## src/rtl/cpu_bus_xbar_if.sv

```systemverilog
// CPU-side request/response bus plus per-slave request/response lines of the bus crossbar.
// The crossbar takes the slave modport; the CPU and the slave models take the master modport.
interface cpu_bus_xbar_if #(
    parameter int unsigned NSLAVE = 4,
    parameter int unsigned AW     = 32,
    parameter int unsigned DW     = 32
);
    logic [AW-1:0]        address;
    logic [DW-1:0]        wdata;
    logic [1:0]           WLEN;
    logic                 EN_N;
    logic                 READY;
    logic [DW-1:0]        rdata;
    logic                 ERR;
    logic [NSLAVE-1:0]    s_sel;
    logic [AW-1:0]        s_addr;
    logic [DW-1:0]        s_wdata;
    logic [1:0]           s_wlen;
    logic [NSLAVE-1:0]    s_ready;
    logic [NSLAVE*DW-1:0] s_rdata;

    modport master (
        output address, wdata, WLEN, EN_N, s_ready, s_rdata,
        input  READY, rdata, ERR, s_sel, s_addr, s_wdata, s_wlen
    );

    modport slave (
        input  address, wdata, WLEN, EN_N, s_ready, s_rdata,
        output READY, rdata, ERR, s_sel, s_addr, s_wdata, s_wlen
    );
endinterface

```

## src/rtl/cpu_bus_xbar.sv

```systemverilog
// Address-decoding bus crossbar: latches a CPU request, holds it on the selected slave until
// that slave is ready, and completes with a one-cycle READY (ERR on decode miss or timeout).
module cpu_bus_xbar #(
    parameter int unsigned          NSLAVE  = 4,
    parameter int unsigned          AW      = 32,
    parameter int unsigned          DW      = 32,
    parameter logic [NSLAVE*AW-1:0] BASES   = {32'h4009614, 32'h4000004, 32'h4000000, 32'h0},
    parameter logic [NSLAVE*AW-1:0] SIZES   = {32'h10, 32'h9610, 32'h4, 32'h4000000},
    parameter int unsigned          TIMEOUT = 255
) (
    input logic           clk,
    input logic           rst,
    cpu_bus_xbar_if.slave bus
);
    localparam int unsigned CW = (TIMEOUT > 1) ? $clog2(TIMEOUT + 1) : 1;

    typedef enum logic [1:0] {StIdle, StAccess, StDone} state_e;

    state_e            state_q, state_d;
    logic [NSLAVE-1:0] sel_q, sel_d;
    logic [AW-1:0]     addr_q, addr_d;
    logic [DW-1:0]     wdata_q, wdata_d;
    logic [1:0]        wlen_q, wlen_d;
    logic [DW-1:0]     rdata_q, rdata_d;
    logic              err_q, err_d;
    logic [CW-1:0]     cnt_q, cnt_d;

    logic [AW-1:0]     off [NSLAVE];
    logic [NSLAVE-1:0] win;
    logic [NSLAVE-1:0] hit;
    logic [AW-1:0]     hit_off;
    logic [DW-1:0]     sel_rdata;

    // Offset wraps in AW bits, so a window ending exactly at 2^AW still decodes.
    always_comb begin
        for (int i = 0; i < NSLAVE; i++) begin
            off[i] = bus.address - BASES[i*AW +: AW];
            win[i] = (SIZES[i*AW +: AW] != '0) && (bus.address >= BASES[i*AW +: AW]) &&
                     (off[i] < SIZES[i*AW +: AW]);
        end
    end

    // Scan downwards so the lowest matching index is the one left standing.
    always_comb begin
        hit     = '0;
        hit_off = '0;
        for (int i = NSLAVE - 1; i >= 0; i--) begin
            if (win[i]) begin
                hit     = '0;
                hit[i]  = 1'b1;
                hit_off = off[i];
            end
        end
    end

    always_comb begin
        sel_rdata = '0;
        for (int i = 0; i < NSLAVE; i++) begin
            if (sel_q[i]) begin
                sel_rdata = sel_rdata | bus.s_rdata[i*DW +: DW];
            end
        end
    end

    always_comb begin
        state_d = state_q;
        sel_d   = sel_q;
        addr_d  = addr_q;
        wdata_d = wdata_q;
        wlen_d  = wlen_q;
        rdata_d = rdata_q;
        err_d   = err_q;
        cnt_d   = cnt_q;
        case (state_q)
            StIdle: begin
                if (!bus.EN_N) begin
                    sel_d   = hit;
                    addr_d  = hit_off;
                    wdata_d = bus.wdata;
                    wlen_d  = bus.WLEN;
                    cnt_d   = '0;
                    state_d = StAccess;
                end
            end
            StAccess: begin
                // A decode miss spends one cycle here with nothing selected, so its READY
                // arrives with the same latency as the fastest hit.
                if (sel_q == '0) begin
                    rdata_d = '0;
                    err_d   = 1'b1;
                    state_d = StDone;
                end else if ((bus.s_ready & sel_q) != '0) begin
                    rdata_d = (wlen_q == 2'b00) ? sel_rdata : '0;
                    err_d   = 1'b0;
                    sel_d   = '0;
                    state_d = StDone;
                end else if ((TIMEOUT != 0) && (32'(cnt_q) + 32'd1 == TIMEOUT)) begin
                    rdata_d = '0;
                    err_d   = 1'b1;
                    sel_d   = '0;
                    state_d = StDone;
                end else begin
                    cnt_d = cnt_q + CW'(1);
                end
            end
            StDone: begin
                cnt_d   = '0;
                state_d = StIdle;
            end
            default: state_d = StIdle;
        endcase
    end

    always_ff @(posedge clk or posedge rst) begin
        if (rst) begin
            state_q <= StIdle;
            sel_q   <= '0;
            addr_q  <= '0;
            wdata_q <= '0;
            wlen_q  <= '0;
            rdata_q <= '0;
            err_q   <= 1'b0;
            cnt_q   <= '0;
        end else begin
            state_q <= state_d;
            sel_q   <= sel_d;
            addr_q  <= addr_d;
            wdata_q <= wdata_d;
            wlen_q  <= wlen_d;
            rdata_q <= rdata_d;
            err_q   <= err_d;
            cnt_q   <= cnt_d;
        end
    end

    assign bus.READY   = (state_q == StDone);
    assign bus.rdata   = rdata_q;
    assign bus.ERR     = err_q;
    assign bus.s_sel   = sel_q;
    assign bus.s_addr  = addr_q;
    assign bus.s_wdata = wdata_q;
    assign bus.s_wlen  = wlen_q;
endmodule

```

## src/flat_wrapper.sv

```systemverilog
// flat-port wrapper written by rule: the top's interface ports become plain ports
module cpu_bus_xbar_flat 
#(
    parameter int unsigned          NSLAVE  = 4,
    parameter int unsigned          AW      = 32,
    parameter int unsigned          DW      = 32,
    parameter logic [NSLAVE*AW-1:0] BASES   = {32'h4009614, 32'h4000004, 32'h4000000, 32'h0},
    parameter logic [NSLAVE*AW-1:0] SIZES   = {32'h10, 32'h9610, 32'h4, 32'h4000000},
    parameter int unsigned          TIMEOUT = 255
)
  (clk, rst, bus_address, bus_wdata, bus_WLEN, bus_EN_N, bus_s_ready, bus_s_rdata, bus_READY, bus_rdata, bus_ERR, bus_s_sel, bus_s_addr, bus_s_wdata, bus_s_wlen);
  cpu_bus_xbar_if #(.NSLAVE(NSLAVE), .AW(AW), .DW(DW)) bus_i ();
  input logic clk;
  input logic rst;
  input wire logic [$bits(bus_i.address)-1:0] bus_address;
  input wire logic [$bits(bus_i.wdata)-1:0] bus_wdata;
  input wire logic [$bits(bus_i.WLEN)-1:0] bus_WLEN;
  input wire logic [$bits(bus_i.EN_N)-1:0] bus_EN_N;
  input wire logic [$bits(bus_i.s_ready)-1:0] bus_s_ready;
  input wire logic [$bits(bus_i.s_rdata)-1:0] bus_s_rdata;
  output wire logic [$bits(bus_i.READY)-1:0] bus_READY;
  output wire logic [$bits(bus_i.rdata)-1:0] bus_rdata;
  output wire logic [$bits(bus_i.ERR)-1:0] bus_ERR;
  output wire logic [$bits(bus_i.s_sel)-1:0] bus_s_sel;
  output wire logic [$bits(bus_i.s_addr)-1:0] bus_s_addr;
  output wire logic [$bits(bus_i.s_wdata)-1:0] bus_s_wdata;
  output wire logic [$bits(bus_i.s_wlen)-1:0] bus_s_wlen;
  assign bus_i.address = bus_address;
  assign bus_i.wdata = bus_wdata;
  assign bus_i.WLEN = bus_WLEN;
  assign bus_i.EN_N = bus_EN_N;
  assign bus_i.s_ready = bus_s_ready;
  assign bus_i.s_rdata = bus_s_rdata;
  assign bus_READY = bus_i.READY;
  assign bus_rdata = bus_i.rdata;
  assign bus_ERR = bus_i.ERR;
  assign bus_s_sel = bus_i.s_sel;
  assign bus_s_addr = bus_i.s_addr;
  assign bus_s_wdata = bus_i.s_wdata;
  assign bus_s_wlen = bus_i.s_wlen;
  cpu_bus_xbar #(.NSLAVE(NSLAVE), .AW(AW), .DW(DW), .BASES(BASES), .SIZES(SIZES), .TIMEOUT(TIMEOUT)) u_core (.clk(clk), .rst(rst), .bus(bus_i));
endmodule
```

## config.mk

```make
export PLATFORM = ihp-sg13g2
export DESIGN_NAME = cpu_bus_xbar_flat
export DESIGN_NICKNAME = d
export VERILOG_FILES = /design/src/rtl/cpu_bus_xbar_if.sv /design/src/rtl/cpu_bus_xbar.sv /design/src/flat_wrapper.sv
export SDC_FILE = /design/constraint.sdc
export NUM_CORES = 1
export LEC_CHECK = 0
export BUFFER_PORTS_ARGS = -buffer_cell sg13g2_buf_2
export CAP_MARGIN = 40
export CORE_MARGIN = 18
export CORE_UTILIZATION = 43
export DETAILED_ROUTE_END_ITERATION = 8
export MAX_ROUTING_LAYER = Metal4
export PLACE_DENSITY_LB_ADDON = 0.2
export SLEW_MARGIN = 20
export SYNTH_ARGS = -nofsm -noshare
export SYNTH_HDL_FRONTEND = slang
export SYNTH_SLANG_ARGS = --single-unit
```

## constraint.sdc

```tcl
create_clock -name clk -period 2.1 [get_ports clk]
set_input_delay 0.21 -clock clk [delete_from_list [all_inputs] [get_ports clk]]
set_output_delay 0.21 -clock clk [all_outputs]
set_load 0.1 [all_outputs]
```

==> results of run 1 <==
## through the flow
step,cells,cell area (um2),hold WS (ns),setup slack (ns),utilization
final,890,13600,0.0874,0.491,0.592
after global placement,868,12800,0.275,0.554,0.558
after floorplan,550,10000,0.296,0.478,-
after CTS,890,13600,0.0593,0.519,0.592
after global routing,890,13600,0.0638,0.336,0.592
after detailed placement,868,12800,0.278,0.519,0.558
## state kept, by name, indices dropped and copies added, names as in the netlist
name and count:
u_core.bus.rdata 32, u_core.bus.s_wdata 32, u_core.bus.s_addr 26, u_core.cnt_q 8
u_core.bus.s_sel 4, u_core.bus.s_wlen 2, u_core.state_q 2, u_core.bus.ERR 1
## power breakdown
group	total (W)	internal (W)	switching [W]
Combinational	0.00168	0.000447	0.00123
Clock	0.00172	0.00115	0.000574
Sequential	0.00318	0.00309	0.0000903
## Yosys cell counts, types with 2 or more instances
| library cell | n |
|---|---|
| inv_1 | 34 |
| buf_4 | 4 |
| and3_1 | 4 |
| a21o_1 | 2 |
| nand3_1 | 18 |
| o21ai_1 | 30 |
| nor4_2 | 2 |
| nand2_1 | 16 |
| nor4_1 | 2 |
| nor3_1 | 23 |
| xor2_1 | 3 |
| mux2_1 | 68 |
| dfrbpq_1 | 107 |
| nor2_1 | 22 |
| or2_1 | 3 |
| nor2b_1 | 6 |
| a21oi_1 | 38 |
| xnor2_1 | 5 |
| nand2b_1 | 3 |
| or3_1 | 3 |
| a21oi_2 | 9 |
| nand4_1 | 7 |
| buf_8 | 3 |
| and2_1 | 4 |
| or4_1 | 3 |
| a22oi_1 | 78 |
| a221oi_1 | 2 |
| buf_1 | 40 |
## cell families (layout without fill, tap and decap cells)
kind of cell,count (synthesis),after routing,synth area share
XOR/XNOR,8,8,0.0116
multiplexers,68,68,0.124
AO/OA/AOI/OAI,159,159,0.165
buffers and inverters,83,423,0.0629
other,1,6,0.000727
flip-flops,107,107,0.525
AND/OR/NAND/NOR,119,119,0.111
## critical path: cells and delay by family, from the launching register on
| family | cells | cell delay, ns |
|---|---|---|
| buf+inv | 5 | 0.92 |
| flops | 1 | 0.23 |
| compound gates | 2 | 0.23 |
| mux | 1 | 0.12 |
## cell type report
type | instances | area, um2
repair buffers | 367 | 3210
fillers | 1232 | 9360
multi-input cells | 354 | 4110
inverters | 34 | 187
clock buffers | 17 | 749
tie cells | 6 | 43.5
clock inverters | 5 | 27.2
flip-flops and latches | 107 | 5240
## final timing paths
path	to	slack [ns]	depth (start not counted)
setup / recovery	u_core.bus.rdata[7]$_DFFE_PP0P_	0.49	8
max in group asynchronous	u_core.bus.s_addr[6]$_DFFE_PP0P_	1.28	5
setup reg to reg	u_core.bus.rdata[7]$_DFFE_PP0P_	0.49	8
min in group asynchronous	u_core.bus.rdata[10]$_DFFE_PP0P_	0.19	2
hold reg to reg	u_core.bus.s_addr[15]$_DFFE_PP0P_	0.28	2
hold / removal	u_core.bus.s_addr[21]$_DFFE_PP0P_	0.09	3
## metal layers
metal / global-route usage / up-vias
Metal5: - / -
Metal4: 0 / 0
Metal3: 0.165 / 64
Metal2: 0.237 / 2486
Metal1: - / 2741
==> metrics, run 1 <==
status finished, violations left; failing checks fanout limit; router iterations before antenna repair 4; DRT Metal2 WL 13,900 um; Final Power 0.00658 W; final setup fails 0; pwr/cell area 485 nW/um2; Max FO, Critical Path 8; commonest cells after routing, fill and taps aside buf_2, dfrbpq_1, a22oi_1; Avg Inst Size Synth 18.3 um2; number of buffers created by CTS 17; share of the synthesized area in the top cell type 0.525; CP Launch Point u_core.bus.s_sel[3]$_DFFE_PP0P_; number of global-route vias before repair 5,588; sum of negative setup slack 0 ns; Data required, critical path 2.28 ns; layout cell share with drive strength beyond 1 0.375; Fmax 621 MHz; maxcap violations 0; antenna-violating nets left 0; top post-synthesis cells by area dfrbpq_1, mux2_1, a22oi_1, a21oi_1, buf_1; H-tree levels 4; CORE AREA 22,900 um2; Netlist cell types 34; area delta synth->final 35.9%; Post-Synthesis Cell Area 9980 um2; Tap Cells 0; HP Class in -> reg; clock root buffer buf_8; #FFs+latches synth 107; Ports 305; Die Ht 188 um; highest metal used Metal4; vias after detailed routing 5,291; drt total wl 27,000 um; Worst-Skew Late Latency 0.30 ns; Setup CP Type reg -> reg; r2r startpoint u_core.bus.s_sel[3]$_DFFE_PP0P_; CP dominant cell by count buf_1; RSZ-0062 raised after global routing false; starting DRC count in detailed routing 286; sequential fraction of the synthesis area 0.525; clock transition at the registers of the reported paths 0.03 ns; vias per cell 5.94; Clock Skews 0.00646 ns; worst-case clock buffer depth 2; all-layer global routing usage 0.137; cells along the critical path buf_1 -> buf_1 -> buf_1 -> buf_1 -> buf_1 -> a22oi_1 -> a21oi_1 -> mux2_1; P_leak 676 nW; # rows 40; first-pass GRT wire length 40,100 um; net count reported at finish 1,088; Residual DRC 0; Slew Limit Fails 0; cts hold-fix bufs 0; Worst VDD drop 0.00566 V; Tcrit/Tclk final 0.766; initial antenna violation count 0; die width 188 um; Ys Warns 1; min cycle time layout 1.61 ns; DR WL Metal4 297 um; largest net degree at the start of global routing 17; worst hold path startpoint bus_address[21]; Metal3 wire len 12,800 um; most common cell after layout, fill and taps aside buf_2; average routed wire per standard cell 30.3 um; die area 35,500 um2; dominant cell type by area after synthesis dfrbpq_1; Worst setup SP type flop; grt ovf 0; postcts setup bufs 0; CTS tree built; worst-margin pin slew 0.429 ns; # resized after CTS 0; GPL Wtd Cong 0.815; Clock Sinks 107; Synth Flop Type dfrbpq_1; Detailed Place HPWL 23,000 um; arrival time worst endpoint 1.79 ns; Syn Inst Count 545; Slew headroom 0.829; Slowest-stage cell, CP dfrbpq_1; n_diodes 0; element type at the critical path end flop; max-fanout violation count 1; Hold Vio Cnt, Final 0; Crit path largest cell delay 0.23 ns; I/O Buffers 298; Initial Util 0.435
Power figures use the tool's default switching activity.
==> inputs of run 2 (changes only) <==
clock period = 1.4 ns   (was 2.1 ns; I/O delays follow)
==> run 2 against run 1 <==
  * The run still ends with fanout limit unresolved
  * Sequential share of layout area decreased by 0.78 points
  * Flip-flop and latch count unchanged
  * First-iteration DRC count decreased by 1.7%
  * Global-route usage increased by 0.27 points
  * Non-clock buffer count increased by 22
  * Clock skew decreased by 0.0031 ns
==> metrics, run 2 (synthesis gave the netlist of run 1 again) <==
status finished, violations left; failing checks fanout limit; I/O Buffers 298; CORE AREA 22,900 um2; RSZ-0062 raised after global routing false; net count reported at finish 1,110; vias after detailed routing 5,414; # rows 40; largest net degree at the start of global routing 17; router iterations before antenna repair 4; GPL Wtd Cong 0.809; Worst setup SP type flop; Reg power frac 0.476; Max FO, Critical Path 7; Clock Sinks 107; commonest cells after routing, fill and taps aside buf_2, dfrbpq_1, buf_1; antenna-violating nets left 0; most common cell after layout, fill and taps aside buf_2; die width 188 um; clock transition at the registers of the reported paths 0.03 ns; switching share of power 0.288; Worst-Skew Late Latency 0.29 ns; CP dominant cell by count buf_1; all-layer global routing usage 0.139; Fmax 759 MHz; number of global-route vias before repair 5,960; cts hold-fix bufs 0; Comb pwr share 0.255; Data required, critical path 1.26 ns; Residual DRC 0; Detailed Place HPWL 23,100 um; drt total wl 27,300 um; first-pass GRT wire length 41,200 um; cells along the critical path buf_1 -> buf_1 -> buf_1 -> buf_8; CTS tree built; H-tree levels 4; Setup CP Type reg -> out; Initial Util 0.435; starting DRC count in detailed routing 281; vias per cell 5.87; pwr/cell area 722 nW/um2; min cycle time layout 1.32 ns; Die Ht 188 um; worst-case clock buffer depth 2; Clk pwr share 0.269; Final Power 0.0100 W; arrival time worst endpoint 1.18 ns; cell area after layout 13,900 um2; P_leak 662 nW; area delta synth->final 38.9%; die area 35,500 um2; Slew headroom 0.869; element type at the critical path end output pin; average routed wire per standard cell 29.6 um; clock root buffer buf_8; initial antenna violation count 0; worst-margin pin slew 0.330 ns; number of buffers created by CTS 17; maxcap violations 0; grt ovf 0; final setup fails 0; Worst VDD drop 0.00726 V; Slew Limit Fails 0; Clock Skews 0.00336 ns; HP Class in -> reg; worst hold path startpoint bus_address[20]; Hold Vio Cnt, Final 0; Ports 305; Psw 0.00288 W; sum of negative setup slack 0 ns; layout cell share with drive strength beyond 1 0.375; Crit path largest cell delay 0.20 ns; r2r startpoint u_core.cnt_q[1]$_DFFE_PP0P_; Int Power 0.00713 W; CP Launch Point u_core.bus.s_sel[2]$_DFFE_PP0P_; Tap Cells 0; max-fanout violation count 1; Cell Area, Placed 13,000 um2; Slowest-stage cell, CP dfrbpq_2; Tcrit/Tclk final 0.941; n_diodes 0
==> run 2: cell types whose count changed in the layout (fill, tap and decap cells not counted) <==
cell and change:
buf_4 +3, dfrbpq_2 +4, buf_8 +2, dfrbpq_1 -4, buf_2 +3, buf_1 +24
==> run 2: through the flow <==
step                      std cells  setup slack, ns  hold slack [ns]  utilization
final                           922           0.0830           0.0237        0.605
after global routing            922          0.00995          0.00450        0.605
after CTS                       922           0.0371          0.00348        0.604
after detailed placement        890         -0.00639            0.280        0.566
after global placement          890           0.0404            0.281        0.566
after floorplan                 550          -0.0608            0.239            -
==> run 2: power by group through the flow <==
stage	Combinational [W]	Sequential (W)	Clock, W
6_report	0.00256	0.00476	0.00270
2_1_floorplan	0.000563	0.00611	0
3_5_place_dp	0.00256	0.00480	0
3_3_place_gp	0.00254	0.00479	0
4_1_cts	0.00256	0.00477	0.00276
5_1_grt	0.00266	0.00480	0.00285
==> run 2: worst paths after layout <==
| kind | end | cells past startpoint | slack [ns] |
|---|---|---|---|
| max in group asynchronous | u_core.bus.rdata[26]$_DFFE_PP0P_ | 4 | 0.77 |
| min in group asynchronous | u_core.bus.s_wdata[14]$_DFFE_PP0P_ | 2 | 0.09 |
| hold reg to reg | u_core.bus.s_addr[15]$_DFFE_PP0P_ | 2 | 0.29 |
| hold / removal | u_core.bus.s_addr[20]$_DFFE_PP0P_ | 3 | 0.02 |
| setup reg to reg | u_core.bus.rdata[3]$_DFFE_PP0P_ | 7 | 0.15 |
| setup / recovery | bus_s_sel[2] | 4 | 0.08 |
==> run 2: layout make-up <==
cell class	count	area, um2
fillers	1198	9060
flip-flops and latches	107	5250
tie cells	6	43.5
repair buffers	389	3430
clock inverters	5	27.2
multi-input cells	354	4110
clock buffers	27	822
inverters	34	187
==> run 2: routing by layer <==
layer	wire length (um)	vias up	track usage
Metal2	13700	2526	0.234
Metal4	461	0	0.00113
Metal3	13200	88	0.173
Metal1	-	2800	-
Metal5	0	-	-
==> run 2: what timing repair did <==
| item | in CTS | in global routing |
|---|---|---|
| endpoints found under the hold margin | 0 | 0 |
| setup endpoints to repair | 1 | 21 |
| resized for setup | 1 | 5 |
| setup buffers | 0 | 0 |
==> run 2: critical path: cells and delay by family, from the launching register on <==
family | cells | cell delay (ns)
DFF | 1 | 0.20
buffers and inverters | 4 | 0.68
==> inputs of run 3 (changes only) <==
CORE_ASPECT_RATIO = 1.5   (was default)
==> run 3 against run 2 <==
  * Flip-flop and latch count unchanged
  * The run still ends with fanout limit unresolved
  * Register-to-register slack lost 0.06 ns
  * Largest power group unchanged
  * Non-clock buffer count shrank 3
  * Via count up 0.52%
  * First-iteration DRC count increased by 11%
==> metrics, run 3 (synthesis gave the netlist of run 1 again) <==
Worst setup SP type flop; Comb pwr share 0.255; CORE AREA 22,900 um2; Max FO, Critical Path 8; Ports 305; number of buffers created by CTS 17; Clk pwr share 0.268; Data required, critical path 1.57 ns; CP dominant cell by count a21oi_1; DP Cell Count 884; post-route setup slack 0.0854 ns; Place WS -0.0455 ns; Layout fillers 1,241; Final Non-Filler Cells 919; status finished, violations left; CTS tree built; Int Power 0.00713 W; postcts setup bufs 0; worst hold path startpoint bus_address[23]; Slew headroom 0.870; die width 160 um; Tap Cells 0; clock transition at the registers of the reported paths 0.03 ns; GPL Wtd Cong 0.837; min cycle time layout 1.31 ns; Hold Vio Cnt, Final 0; antenna-violating nets left 0; grt ovf 0; Crit path largest cell delay 0.21 ns; cells along the critical path nand3_1 -> nor2_1 -> a21oi_1 -> a21oi_1 -> buf_8 -> buf_2 -> mux2_1; Hold Crit Depth 3; router iterations before antenna repair 5; Detailed Place HPWL 24,200 um; Min-Delay Endpoint u_core.bus.s_addr[23]$_DFFE_PP0P_; arrival time worst endpoint 1.49 ns; failing checks fanout limit; Worst-Skew Late Latency 0.29 ns; I/O Buffers 298; Worst Reg-to-Reg Cells 7; worst-margin pin slew 0.326 ns; Reg power frac 0.477; first-pass GRT wire length 40,900 um; Slew Limit Fails 0; number of global-route vias before repair 5,587; largest net degree at the start of global routing 17; final setup fails 0; Tcrit/Tclk final 0.939; vias after detailed routing 5,442; Buf/Inv on CP 2; r2r startpoint u_core.cnt_q[2]$_DFFE_PP0P_; most common cell after layout, fill and taps aside buf_2; clock root buffer buf_8; Worst VDD drop 0.0125 V; all-layer global routing usage 0.144; Hold Worst Slack 0.0221 ns; Setup CP Type reg -> reg; switching share of power 0.288; initial antenna violation count 0; die area 35,700 um2; Clock Sinks 107; maxcap violations 0; Residual DRC 0; vias per cell 5.92; fin util 0.606; average routed wire per standard cell 30.6 um; worst-case clock buffer depth 2; drt total wl 28,200 um; pwr/cell area 721 nW/um2; P_leak 653 nW; r2r endpoint u_core.bus.rdata[26]$_DFFE_PP0P_; max-fanout violation count 1; # rows 49; HP Class in -> reg; starting DRC count in detailed routing 312; net count reported at finish 1,107; commonest cells after routing, fill and taps aside buf_2, dfrbpq_1, a22oi_1; area delta synth->final 39.2%; H-tree levels 4; sum of negative setup slack 0 ns; element type at the critical path end flop; n_diodes 0; RSZ-0062 raised after global routing false; worst reg2reg setup slack 0.09 ns; Slowest-stage cell, CP dfrbpq_1; layout cell share with drive strength beyond 1 0.386; Initial Util 0.435; Psw 0.00289 W; Fmax 761 MHz; Clock Skews 0.00413 ns; Die Ht 223 um; crit-path leading delay family buffers and inverters
==> run 3: power by group through the flow <==
stage	Sequential, W	Combinational [W]	Clock [W]
floorplan	0.00611	0.000563	0
global placement	0.00480	0.00252	0
detailed placement	0.00481	0.00256	0
CTS	0.00478	0.00256	0.00274
global route	0.00481	0.00265	0.00285
finish	0.00478	0.00256	0.00269
==> run 3: metrics by stage <==
| step | cell area (um2) | total power (W) |
|---|---|---|
| global placement | 13000 | 0.00733 |
| detailed placement | 13000 | 0.00738 |
| global route | 13900 | 0.0103 |
| floorplan | 10000 | 0.00667 |
| CTS | 13900 | 0.0101 |
| finish | 13900 | 0.0100 |
==> run 3: worst max-delay path by stage <==
| stage | start | to | cells past startpoint |
|---|---|---|---|
| floorplan | u_core.bus.s_sel[0]$_DFFE_PP0P_ | u_core.bus.rdata[10]$_DFFE_PP0P_ | 8 |
| global placement | bus_address[25] | u_core.bus.s_addr[0]$_DFFE_PP0P_ | 8 |
| detailed placement | bus_address[25] | u_core.bus.s_addr[13]$_DFFE_PP0P_ | 8 |
| CTS | u_core.bus.s_sel[3]$_DFFE_PP0P_ | bus_s_sel[3] | 4 |
| global route | u_core.cnt_q[1]$_DFFE_PP0P_ | u_core.bus.rdata[26]$_DFFE_PP0P_ | 7 |
| finish | u_core.cnt_q[2]$_DFFE_PP0P_ | u_core.bus.rdata[26]$_DFFE_PP0P_ | 7 |
==> run 3: worst reg2reg max path, stage delays in order, from the launching register on <==
cell and delay, ns:
dfrbpq_1 0.21, nand3_1 0.12, nor2_1 0.12, a21oi_1 0.11
a21oi_1 0.15, buf_8 0.13, buf_2 0.15, mux2_1 0.20
==> run 3: repair_timing <==
item                                    CTS  global route
endpoints found under the setup margin    0             1
gates resized for setup                   0             2
endpoints found under the hold margin     1             2
hold buffers                              1             2
==> run 3: routing by layer <==
layer | global-route usage | wire length, um | share of wire | vias to the layer above
Metal1 | - | - | - | 2798
Metal2 | 0.254 | 14100 | 0.50 | 2515
Metal3 | 0.167 | 13400 | 0.48 | 129
Metal4 | 0.00221 | 629 | 0.022 | 0
Metal5 | - | 0 | 0 | -
==> run 3: cell type report <==
cell class	instances	area [um2]	share of cell area
sequential	107	5250	0.378
multi-input combinational	354	4110	0.296
timing repair buffer	386	3460	0.249
clock buffer	27	822	0.0592
inverter	34	187	0.0134
tie	6	43.5	0.00313
clock inverter	5	27.2	0.00196
